## src/rtl/opn_sel_pkg.sv

```systemverilog
// opn_sel_pkg
// Shared definitions for the output polarity selector:
//   - 2-bit channel mode encodings (OFF / PASS / INV / HOLD)
//   - per-channel FSM state encoding
//   - dead-time counter width helper
//   - mode -> output bit helper used by every channel
package opn_sel_pkg;

  localparam logic [1:0] MODE_OFF  = 2'b00;
  localparam logic [1:0] MODE_PASS = 2'b01;
  localparam logic [1:0] MODE_INV  = 2'b10;
  localparam logic [1:0] MODE_HOLD = 2'b11;

  typedef enum logic [1:0] {
    S_OFF  = 2'd0,
    S_RUN  = 2'd1,
    S_DEAD = 2'd2
  } ch_state_t;

  // Counter must hold DEAD-1; keep at least one bit so the vector is legal
  // even when dead time is disabled.
  function automatic int cnt_width(input int dead);
    if (dead < 1) return 1;
    return $clog2(dead + 1);
  endfunction

  // Output bit produced by a mode given the synchronised source and the
  // value currently on the pin (HOLD simply keeps it).
  function automatic logic mode_out(input logic [1:0] mode, input logic din,
                                    input logic held);
    case (mode)
      MODE_PASS: return din;
      MODE_INV:  return ~din;
      MODE_HOLD: return held;
      default:   return 1'b0;
    endcase
  endfunction

  // Settled state for a mode once no dead time is pending.
  function automatic ch_state_t run_state(input logic [1:0] mode);
    return (mode == MODE_OFF) ? S_OFF : S_RUN;
  endfunction

endpackage

```

## src/rtl/opn_sel_ch.sv

```systemverilog
// opn_sel_ch
// One output channel: input synchroniser, double-buffered mode (pend/cur),
// break-before-make dead-time FSM and registered output.
// Ports:
//   clock, reset  - clock and asynchronous active-high reset
//   sin           - source bit from the waveform core
//   sel, sel_load - requested mode and its load strobe (into pend)
//   sout          - registered channel output
//   busy          - high while the channel is inside dead time
module opn_sel_ch
  import opn_sel_pkg::*;
#(
  parameter int DEAD = 2,
  parameter int SYNC = 2
) (
  input  logic       clock,
  input  logic       reset,
  input  logic       sin,
  input  logic [1:0] sel,
  input  logic       sel_load,
  output logic       sout,
  output logic       busy
);

  localparam int             CW        = cnt_width(DEAD);
  localparam bit             HAS_DEAD  = (DEAD > 0);
  localparam logic [CW-1:0]  DEAD_LOAD = HAS_DEAD ? CW'(DEAD - 1) : '0;

  logic synced;

  generate
    if (SYNC == 0) begin : g_nosync
      assign synced = sin;
    end else begin : g_sync
      logic [SYNC-1:0] sync_q;
      always_ff @(posedge clock or posedge reset) begin
        if (reset) begin
          sync_q <= '0;
        end else begin
          sync_q[0] <= sin;
          for (int k = 1; k < SYNC; k++) sync_q[k] <= sync_q[k-1];
        end
      end
      assign synced = sync_q[SYNC-1];
    end
  endgenerate

  logic [1:0] pend;

  always_ff @(posedge clock or posedge reset) begin
    if (reset)         pend <= MODE_OFF;
    else if (sel_load) pend <= sel;
  end

  ch_state_t     state;
  logic [1:0]    cur;
  logic [CW-1:0] cnt;
  logic          out_q;
  logic          busy_q;

  always_ff @(posedge clock or posedge reset) begin
    if (reset) begin
      state  <= S_OFF;
      cur    <= MODE_OFF;
      cnt    <= '0;
      out_q  <= 1'b0;
      busy_q <= 1'b0;
    end else begin
      case (state)
        S_DEAD: begin
          // The schedule is fixed at entry; pend may change freely meanwhile
          // and whatever it holds at expiry becomes the new mode.
          if (cnt == '0) begin
            cur    <= pend;
            state  <= run_state(pend);
            busy_q <= 1'b0;
            out_q  <= mode_out(pend, synced, out_q);
          end else begin
            cnt   <= cnt - CW'(1);
            out_q <= 1'b0;
          end
        end
        default: begin
          if (pend != cur) begin
            if (HAS_DEAD && (pend == MODE_PASS || pend == MODE_INV)) begin
              // Break before make: force the pin low before driving data.
              state  <= S_DEAD;
              cnt    <= DEAD_LOAD;
              busy_q <= 1'b1;
              out_q  <= 1'b0;
            end else begin
              cur   <= pend;
              state <= run_state(pend);
              out_q <= mode_out(pend, synced, out_q);
            end
          end else begin
            out_q <= mode_out(cur, synced, out_q);
          end
        end
      endcase
    end
  end

  assign sout = out_q;
  assign busy = busy_q;

endmodule

```

## src/rtl/opn_sel_multi.sv

```systemverilog
// opn_sel_multi
// Multi-channel output polarity selector placed between the waveform core
// and the external pins. Slices the packed mode bus and instantiates one
// independent channel per output; the load strobe is shared.
// Ports:
//   Clock, Reset - clock and asynchronous active-high reset
//   Sin          - per-channel source bits
//   Sel          - per-channel mode, channel i at [2i+1:2i] ({H,L})
//   Sel_Load     - captures all Sel fields into the pending modes
//   Sout_EXT     - registered channel outputs
//   Busy         - per-channel dead-time indicator
module opn_sel_multi #(
  parameter int CH   = 4,
  parameter int DEAD = 2,
  parameter int SYNC = 2
) (
  input  logic [0:0]      Clock,
  input  logic            Reset,
  input  logic [CH-1:0]   Sin,
  input  logic [2*CH-1:0] Sel,
  input  logic            Sel_Load,
  output logic [CH-1:0]   Sout_EXT,
  output logic [CH-1:0]   Busy
);

  genvar gi;
  generate
    for (gi = 0; gi < CH; gi++) begin : g_ch
      opn_sel_ch #(
        .DEAD(DEAD),
        .SYNC(SYNC)
      ) u_ch (
        .clock   (Clock[0]),
        .reset   (Reset),
        .sin     (Sin[gi]),
        .sel     (Sel[2*gi+1 -: 2]),
        .sel_load(Sel_Load),
        .sout    (Sout_EXT[gi]),
        .busy    (Busy[gi])
      );
    end
  endgenerate

endmodule

```

## config.mk

```make
export PLATFORM = ihp-sg13g2
export DESIGN_NAME = opn_sel_multi
export DESIGN_NICKNAME = d
export VERILOG_FILES = /design/src/rtl/opn_sel_pkg.sv /design/src/rtl/opn_sel_ch.sv /design/src/rtl/opn_sel_multi.sv
export SDC_FILE = /design/constraint.sdc
export NUM_CORES = 1
export LEC_CHECK = 0
export ABC_AREA = 1
export BUFFER_PORTS_ARGS = -buffer_cell sg13g2_buf_2
export CAP_MARGIN = 20
export CORE_MARGIN = 20
export CORE_UTILIZATION = 50
export DETAILED_ROUTE_END_ITERATION = 6
export PLACE_DENSITY = 0.71
export SETUP_SLACK_MARGIN = 0.05
export SLEW_MARGIN = 30
export SYNTH_ARGS = -nofsm -noshare
export SYNTH_HDL_FRONTEND = slang
export SYNTH_SLANG_ARGS = --single-unit
```

## constraint.sdc

```tcl
create_clock -name Clock -period 3.1 [get_ports Clock]
set_input_delay 0.31 -clock Clock [delete_from_list [all_inputs] [get_ports Clock]]
set_output_delay 0.31 -clock Clock [all_outputs]
set_load 0.05 [all_outputs]
```

==> results of run 1 <==
synth_stat cells (5+ instances only):
| master | count |
|---|---|
| buf_1 | 9 |
| a21oi_1 | 8 |
| dfrbpq_1 | 48 |
| nand2b_1 | 7 |
| nor2_1 | 10 |
| nand2_1 | 80 |
| inv_1 | 37 |
| o21ai_1 | 27 |
| xor2_1 | 6 |
| nor3_1 | 5 |
| nand3_1 | 28 |
| xnor2_1 | 9 |
cell type report:
class / instances / area [sq um]
fill: 466 / 3790
inverter: 38 / 208.7
sequential: 48 / 2351
timing repair buffer: 30 / 257.6
multi-input combinational: 204 / 1840
clock buffer: 9 / 130.6
where the power goes:
part / total, W / switching, W / internal (W)
combinational: 0.000620 / 0.000378 / 0.000241
sequential: 0.00118 / 0.000103 / 0.00108
clock: 0.000232 / 0.000125 / 0.000107
registers in the layout, summed over array words and instances, names as in the netlist:
signal / cells
g_ch.u_ch.g_sync.sync_q: 8
g_ch.u_ch.pend: 8
g_ch.u_ch.state: 8
g_ch.u_ch.busy: 4
g_ch.u_ch.cnt: 8
g_ch.u_ch.cur: 8
g_ch.u_ch.sout: 4
path summary, 6_finish.rpt:
path / endpoint / depth (start not counted) / startpoint
max: g_ch[2].u_ch.cnt[0] / 5 / g_ch[2].u_ch.pend[1]
min reg2reg: g_ch[2].u_ch.g_sync.sync_q[1] / 0 / g_ch[2].u_ch.g_sync.sync_q[0]
max in group asynchronous: g_ch[3].u_ch.cur[0] / 4 / Reset
max reg2reg: g_ch[2].u_ch.cnt[0] / 5 / g_ch[2].u_ch.pend[1]
min in group asynchronous: g_ch[1].u_ch.cur[1] / 2 / Reset
min: g_ch[1].u_ch.g_sync.sync_q[0] / 1 / Sin[1]
stage by stage:
step | area [sq um] | std cells
detailed placement | 4658 | 320
CTS | 4788 | 329
global route | 4788 | 329
finish | 4788 | 329
global placement | 4658 | 320
floorplan | 4521 | 302
layer usage:
metal | vias to the layer above | global-route usage (%)
Metal1 | 1050 | -
Metal2 | 794 | 14.17
Metal3 | 20 | 7.809
Metal4 | 0 | 0
Metal5 | - | 0
critical path, stage by stage (launching register included):
cell      delay [ns]
dfrbpq_1        0.26
xnor2_1         0.13
nand3_1         0.24
nand2_2         0.12
nand3_1         0.10
nand2_1         0.06
logic make-up after synthesis:
logic type,after synthesis,share of synthesized area (%)
simple gates,152,28.05
buf+inv,50,7.303
flops,48,52.01
compound gates,35,7.022
xor+xnor,15,4.815
mux,2,0.8026
==> impl_metrics.csv, run 1 <==
group,metric,value,unit
run_status,status,"finished clean",
placed_design,dp_hpwl,4980,microns
route,routed_wl,6336,microns
setup_path,critPathCaptureType,"flip-flop",
route,via_per_inst,5.666,
sta,whs,0.1647,ns
clock_tree,cts-root-buf,"buf_4",
yosys,post_synth_num_cell_types,25,
route,avgRoutedWirePerCell,19.26,microns
clock_tree,cts_tree,"built",
floorplanning,rows,24,
global_routing,grt_util_all_layers,5.294,%
clock_tree,clockBufferDepth,2,
clock_tree,cts_setup_buffers,0,
sta,slew_viol_final,0,
setup_path,startpoint_type,"flip-flop",
sta,period_share,33.09,%
floorplanning,die_area,18250,sq um
clock_tree,path_clk_slew,0.04,ns
final_layout,fin_nets,346,
yosys,synth_warnings,1,
floorplanning,fp.dieH,135.1,microns
global_routing,grt_pass1_vias,1884,
floorplanning,core-area,8578,sq um
clock_tree,hold_buffers,0,
clock_tree,insertion_delay,0.23,ns
setup_path,r2r_slack,2.07,ns
final_layout,area_delta_synth_final,5.899,%
final_layout,final_cell_mix,"nand2_1, dfrbpq_1, inv_1",
route,route.metal4.wl,60,microns
yosys,yosys.area.top_type_share,52.01,%
route,wl_metal2,3676,microns
global_routing,grt_pass1_wl,10790,microns
sta,worst_pin_slew,0.3967,ns
route,drtIter0Drc,106,
setup_path,arrival,1.14,ns
yosys,synth.ff_latch_count,48,
yosys,syn-num-nets,317,
flow_run,drv_cap,0,
yosys,netlist_instances,302,
global_routing,grt_max_degree,9,
placed_design,io_buffers,22,
yosys,synth_area_per_cell,14.97,sq um
sta,finalCriticalPeriod,1.026,ns
worst_hold_path,hold_path.class,"input port to flip-flop",
global_routing,grt_antenna_before_repair,0,
route,dr.pass1.iters,4,
clock_tree,post_cts_resized,0,
sta,finalHoldViolCount,0,
floorplanning,pin_count,23,
power_and_ir_drop,irDropWorstVdd,4.375,mV
floorplanning,start_util,52.71,%
setup_path,crit_path_max_fanout,7,
sta,rsz0062_at_grt,"false",
yosys,synth_area_leaders,"dfrbpq_1, nand2_1, nand3_1",
floorplanning,num_tap_cells,0,
route,drc,0,
route,num_vias,1864,
floorplanning,dieWidth,135.1,microns
power_and_ir_drop,powerDensity,424.3,nW/um^2
yosys,syn_area,4521,sq um
power_and_ir_drop,power,0.002032,W
route,wl_metal3,2600,microns
sta,fin_skew,0.005353,ns
sta,setup_tns,0,ns
route,highest_layer,"Metal4",
placed_design,place_ws,1.964,ns
sta,setup_ws,2.074,ns
yosys,yosys_most_used_dff,"dfrbpq_1",
sta,relSlewSlack,84.18,%
sta,setup_viol,0,
final_layout,final_util,55.82,%
yosys,seq_area_frac_synth,52.01,%
sta,timing.fmax,0.9748,GHz
clock_tree,clock-sinks,48,
final_layout,layout_commonest_cell,"nand2_1",
clock_tree,cts_max_level,3,
final_layout,insertedDiodeCount,0,
placed_design,place.gp.congestion,0.4937,
yosys,synth_largest_area_cell,"dfrbpq_1",
final_layout,drive_gt1_share,13.07,%
clock_tree,cts_buffers,9,
route,ant_nets,0,
setup_path,cp.required,3.21,ns
sta,drv_fanout,0,
power_and_ir_drop,p_leak,262.2,nW
setup_path,path_class,"flip-flop to flip-flop",
global_routing,gr-total-overflow,0,
Note: power is estimated with default switching activity, not from simulation.
==> run 2: changes to the inputs <==
--- a/config.mk
+++ b/config.mk
@@ -11,7 +11,7 @@
 export CORE_MARGIN = 20
 export CORE_UTILIZATION = 50
 export DETAILED_ROUTE_END_ITERATION = 6
-export PLACE_DENSITY = 0.71
+export PLACE_DENSITY = 0.73
 export SETUP_SLACK_MARGIN = 0.05
 export SLEW_MARGIN = 30
 export SYNTH_ARGS = -nofsm -noshare
==> constraint.sdc (replaced) <==
create_clock -name Clock -period 0.85 [get_ports Clock]
set_input_delay 0.085 -clock Clock [delete_from_list [all_inputs] [get_ports Clock]]
set_output_delay 0.085 -clock Clock [all_outputs]
set_load 0.05 [all_outputs]
==> run 2 against run 1 <==
  * The flow now finishes with violations (setup timing)
  * Sequential power increased to 3.6 times the previous value
  * Register-to-register slack got worse by 2.1 ns
  * Power increased to 4.3 times the previous value
  * Sequential share of layout area decreased by 7.8 points
  * Global-route usage grew 0.46 points
  * Largest cell class unchanged
  * Critical endpoint is now g_ch[1].u_ch.sout
  * Die area is the same
  * Non-clock buffer count grew 78
  * Clock power rose to 4.3 times the previous value
  * Clock skew rose by 0.0043 ns
  * Fmax increased by 19%
==> impl_metrics.csv, run 2 (synthesis results as in run 1) <==
group,metric,value,unit
run_status,status,"finished, violations left",
run_status,violations,"setup timing",
setup_path,r2r_slack,-0.009,ns
power_and_ir_drop,intPower,0.005923,W
setup_path,cp.required,0.96,ns
sta,rsz0062_at_grt,"true",
route,drtIter0Drc,96,
global_routing,grt_antenna_before_repair,0,
clock_tree,clockBufferDepth,2,
final_layout,layout_commonest_cell,"buf_1",
clock_tree,clock-sinks,48,
clock_tree,cts-root-buf,"buf_4",
flow_run,drv_cap,0,
global_routing,grt_util_metal4,0,%
sta,timing.fmax,1.164,GHz
sta,period_share,101.0,%
global_routing,use_metal2,15.69,%
floorplanning,pin_count,23,
route,num_vias,2187,
route,ant_nets,0,
global_routing,grt_pass1_vias,2069,
sta,finalCriticalPeriod,0.8588,ns
power_and_ir_drop,irDropWorstVdd,15.49,mV
worst_hold_path,hold_path.class,"input port to flip-flop",
route,wl_metal3,2881,microns
placed_design,io_buffers,22,
clock_tree,insertion_delay,0.23,ns
power_and_ir_drop,p_seq_share,49.0,%
route,route.metal4.wl,176,microns
global_routing,grt_max_degree,9,
sta,relSlewSlack,91.33,%
sta,slew_viol_final,0,
clock_tree,cts_tree,"built",
final_layout,final_cell_mix,"buf_1, nand2_1, buf_2",
sta,drv_fanout,0,
route,routed_wl,7872,microns
clock_tree,cts_buffers,9,
clock_tree,path_clk_slew,0.05,ns
floorplanning,rows,24,
sta,whs,0.008809,ns
sta,setup_viol,2,
route,via_per_inst,5.283,
setup_path,path_class,"flip-flop to flip-flop",
global_routing,busiest_layer,"Metal2",
sta,fin_skew,0.009634,ns
setup_path,r2r-start,"g_ch[1].u_ch.pend[0]",
floorplanning,num_tap_cells,0,
global_routing,grt_util_all_layers,5.752,%
placed_design,place.gp.congestion,0.5014,
power_and_ir_drop,p_sw,0.002740,W
final_layout,fin_nets,424,
global_routing,grt_use_metal3,8.264,%
power_and_ir_drop,powerDensity,1504,nW/um^2
floorplanning,start_util,52.71,%
power_and_ir_drop,clkPwrFrac,11.4,%
route,drc,0,
final_layout,area_delta_synth_final,27.37,%
power_and_ir_drop,switching_share,31.62,%
route,dr.pass1.iters,4,
power_and_ir_drop,p_leak,212.4,nW
final_layout,insertedDiodeCount,0,
setup_path,arrival,0.97,ns
power_and_ir_drop,power_frac_comb,39.6,%
sta,setup_ws,-0.008750,ns
worst_hold_path,min_to,"g_ch[3].u_ch.pend[1]",
setup_path,startpoint_type,"flip-flop",
global_routing,grt_pass1_wl,11760,microns
route,wl_metal2,4814,microns
final_layout,final_util,67.13,%
floorplanning,fp.dieH,135.1,microns
route,avgRoutedWirePerCell,19.01,microns
clock_tree,cts_max_level,3,
worst_hold_path,hold_start,"Sel[7]",
worst_hold_path,worstHoldPathCells,3,
sta,finalHoldViolCount,0,
setup_path,r2r_cells,6,
placed_design,dp_hpwl,5405,microns
sta,worst_pin_slew,0.2175,ns
final_layout,drive_gt1_share,30.92,%
floorplanning,core-area,8578,sq um
setup_path,critPathCaptureType,"flip-flop",
floorplanning,dieWidth,135.1,microns
floorplanning,die_area,18250,sq um
setup_path,r2r_end,"g_ch[1].u_ch.sout",
placed_design,place_ws,-0.02066,ns
setup_path,crit_path_max_fanout,4,
global_routing,gr-total-overflow,0,
## run 2: cell count changes in the layout (fill, tap and decap cells not counted), moves of 4 or more
cell,delta
nor3_1,-4
nand2_1,-24
nand2_2,+24
inv_4,+4
inv_1,-12
dfrbpq_1,-16
nor3_2,+4
buf_1,+60
nor2_2,+5
inv_2,+8
dfrbpq_2,+16
dlygate4sd3_1,+5
nor2_1,-5
buf_2,+15
## run 2: per-stage QoR
stage,total power [W],TNS [ns],cells,cell area (sq um)
finish,0.008663,-0.01720,414,5759
global route,0.009159,-0.6915,414,5759
CTS,0.008149,0,394,5438
detailed placement,0.006921,-0.06954,364,5051
global placement,0.006840,0,364,5051
floorplan,0.006160,0,302,4532
## run 2: layer usage
layer / vias up / part of all wire, %
Metal1: 1210 / -
Metal2: 949 / 61
Metal3: 28 / 37
Metal4: 0 / 2.2
Metal5: - / 0
## run 2: final cells by class
cell class              count  area (sq um)
inverters                  38         244.9
fillers                   433          2820
clock buffers              16         181.4
flip-flops and latches     48          2380
repair buffers            108         959.8
multi-input cells         204          1992
## run 2: worst max path at each step
stage	startpoint	end	slack, ns	cells past startpoint
6_report	g_ch[1].u_ch.pend[0]	g_ch[1].u_ch.sout	-0.009	6
4_1_cts	g_ch[2].u_ch.pend[1]	g_ch[2].u_ch.cnt[1]	0.02	6
3_3_place_gp	g_ch[1].u_ch.pend[1]	g_ch[1].u_ch.sout	0.03	6
3_5_place_dp	g_ch[3].u_ch.pend[1]	g_ch[3].u_ch.state[1]	-0.02	7
5_1_grt	g_ch[1].u_ch.pend[0]	g_ch[1].u_ch.sout	-0.08	6
2_1_floorplan	g_ch[2].u_ch.pend[1]	g_ch[2].u_ch.cnt[0]	0.04	6
## run 2: worst max-delay path: stages, from the launching register on
cell      delay, ns
dfrbpq_2       0.22
xnor2_1        0.10
nand2_1        0.10
nor2b_2        0.11
buf_1          0.11
nand3_1        0.07
nand3_1        0.05
## run 2: what timing repair did
action,in CTS,in global routing
hold endpoints to repair,4,1
hold buffers,4,1
gates resized for setup,23,54
endpoints found under the setup margin,28,32
pin swaps,9,32
setup buffers,10,20
cloned,0,0
## run 2: power groups by stage
| stage | clock (W) | sequential [W] | combinational (W) |
|---|---|---|---|
| 6_report | 0.000991 | 0.00424 | 0.00343 |
| 5_1_grt | 0.00109 | 0.00429 | 0.00377 |
| 4_1_cts | 0.00101 | 0.00421 | 0.00293 |
| 3_5_place_dp | 0 | 0.00424 | 0.00268 |
| 3_3_place_gp | 0 | 0.00422 | 0.00262 |
| 2_1_floorplan | 0 | 0.00424 | 0.00192 |
==> run 3: changes to the inputs <==
--- a/config.mk
+++ b/config.mk
@@ -8,7 +8,6 @@
 export ABC_AREA = 1
 export BUFFER_PORTS_ARGS = -buffer_cell sg13g2_buf_2
 export CAP_MARGIN = 20
-export CORE_MARGIN = 20
 export CORE_UTILIZATION = 50
 export DETAILED_ROUTE_END_ITERATION = 6
 export PLACE_DENSITY = 0.73
==> run 3 against run 2 <==
  * The flow still finishes with violations (setup timing)
  * Die area fell by 7.3%
  * First-iteration DRC count rose by 2.1%
  * Critical path depth rose by 1
  * Global-route usage rose by 0.23 points
==> impl_metrics.csv, run 3 (synthesis results as in run 1) <==
group,metric,value,unit
run_status,status,"finished, violations left",
run_status,violations,"setup timing",
final_layout,fillers,435,
final_layout,fin_cells,417,
final_layout,area_delta_synth_final,27.49,%
sta,fin_skew,0.004053,ns
route,ant_nets,0,
sta,finalCriticalPeriod,0.8590,ns
flow_run,drv_cap,0,
placed_design,place.gp.congestion,0.4851,
sta,setup_ws,-0.008958,ns
final_layout,register_area,2377,sq um
setup_path,startpoint_type,"flip-flop",
route,dr.pass1.iters,4,
sta,relSlewSlack,90.82,%
global_routing,grt_pass1_wl,11760,microns
floorplanning,core-area,8578,sq um
route,routed_wl,7824,microns
setup_path,critPathCaptureType,"flip-flop",
global_routing,grt_pass1_vias,2152,
power_and_ir_drop,powerDensity,1497,nW/um^2
setup_path,arrival,0.98,ns
route,avgRoutedWirePerCell,18.76,microns
placed_design,dpl_cell_area,5006,sq um
route,drc,0,
sta,worst_pin_slew,0.2302,ns
sta,period_share,101.1,%
floorplanning,num_tap_cells,0,
global_routing,gr-total-overflow,0,
clock_tree,cts_tree,"built",
global_routing,grt_antenna_before_repair,0,
final_layout,layout_commonest_cell,"buf_1",
placed_design,place_ws,-0.009506,ns
route,num_vias,2264,
route,drtIter0Drc,98,
placed_design,io_buffers,22,
final_layout,final_cell_mix,"buf_1, nand2_1, buf_2",
power_and_ir_drop,p_leak,210.8,nW
clock_tree,cts_max_level,3,
setup_path,crit_path_max_fanout,5,
clock_tree,path_clk_slew,0.05,ns
floorplanning,fp.dieH,130.1,microns
route,via_per_inst,5.429,
sta,rsz0062_at_grt,"true",
final_layout,drive_gt1_share,31.18,%
placed_design,dp_hpwl,5289,microns
sta,timing.fmax,1.164,GHz
setup_path,cp.required,0.97,ns
power_and_ir_drop,power,0.008631,W
final_layout,multi_input_area,2012,sq um
floorplanning,die_area,16920,sq um
floorplanning,start_util,52.71,%
global_routing,grt_max_degree,9,
sta,finalHoldViolCount,0,
floorplanning,pin_count,23,
global_routing,grt_util_all_layers,5.985,%
placed_design,placed_cells,361,
sta,drv_fanout,0,
final_layout,fin_area,5764,sq um
clock_tree,cts-root-buf,"buf_4",
power_and_ir_drop,irDropWorstVdd,12.82,mV
sta,slew_viol_final,0,
clock_tree,clock-sinks,48,
final_layout,insertedDiodeCount,0,
floorplanning,rows,24,
final_layout,fin_nets,427,
floorplanning,dieWidth,130.1,microns
clock_tree,cts_buffers,9,
clock_tree,insertion_delay,0.23,ns
setup_path,path_class,"flip-flop to flip-flop",
clock_tree,clockBufferDepth,2,
sta,setup_viol,3,
worst_hold_path,hold_path.class,"input port to flip-flop",
[run 3: final timing paths]
check	depth (start not counted)	to	slack [ns]	start
setup / recovery	7	g_ch[2].u_ch.cnt[0]	-0.009	g_ch[2].u_ch.state[0]
hold / removal	3	g_ch[2].u_ch.pend[0]	0.02	Sel[4]
setup reg to reg	7	g_ch[2].u_ch.cnt[0]	-0.009	g_ch[2].u_ch.state[0]
hold reg to reg	0	g_ch[1].u_ch.g_sync.sync_q[1]	0.20	g_ch[1].u_ch.g_sync.sync_q[0]
max in group asynchronous	3	g_ch[1].u_ch.busy	0.45	Reset
min in group asynchronous	2	g_ch[3].u_ch.cur[1]	0.10	Reset
[run 3: power breakdown]
| group | switching, W | internal (W) | total, W |
|---|---|---|---|
| clock | 0.000502 | 0.000482 | 0.000983 |
| sequential | 0.000290 | 0.00396 | 0.00425 |
| combinational | 0.00194 | 0.00146 | 0.00339 |
[run 3: critical path, stage by stage (launching register included)]
cell,delay (ns)
dfrbpq_2,0.20
nand2b_2,0.10
nand3b_1,0.15
inv_1,0.09
nand2_2,0.09
nand2_2,0.05
nand2_2,0.04
nand2_2,0.03
[run 3: timing repair]
item                                    CTS  global route
setup buffers                            16            18
gates resized for setup                  23            51
hold endpoints to repair                  6             0
pin swaps                                 8            33
hold buffers                              6             0
endpoints found under the setup margin   26            32
[run 3: through the flow]
stage	setup TNS, ns	util (%)	hold slack, ns
after global placement	0	58.35	0.1760
final	-0.01716	67.20	0.01603
after floorplan	0	-	0.1172
after global routing	-0.9112	67.20	0.002749
after CTS	0	63.73	0.003368
after detailed placement	-0.02544	58.35	0.1761
[run 3: final cells by class]
class | count | area share (%)
clock buffer | 16 | 3.148
sequential | 48 | 41.23
multi-input combinational | 204 | 34.91
inverter | 38 | 4.029
timing repair buffer | 111 | 16.68
[run 3: layer usage]
metal	share of wire (%)	track usage, %	wire length, microns	up-vias
Metal1	-	-	-	1217
Metal2	56	15.50	4408	971
Metal3	38	8.992	2963	76
Metal4	5.8	0.3304	453	0
Metal5	0	0	0	-
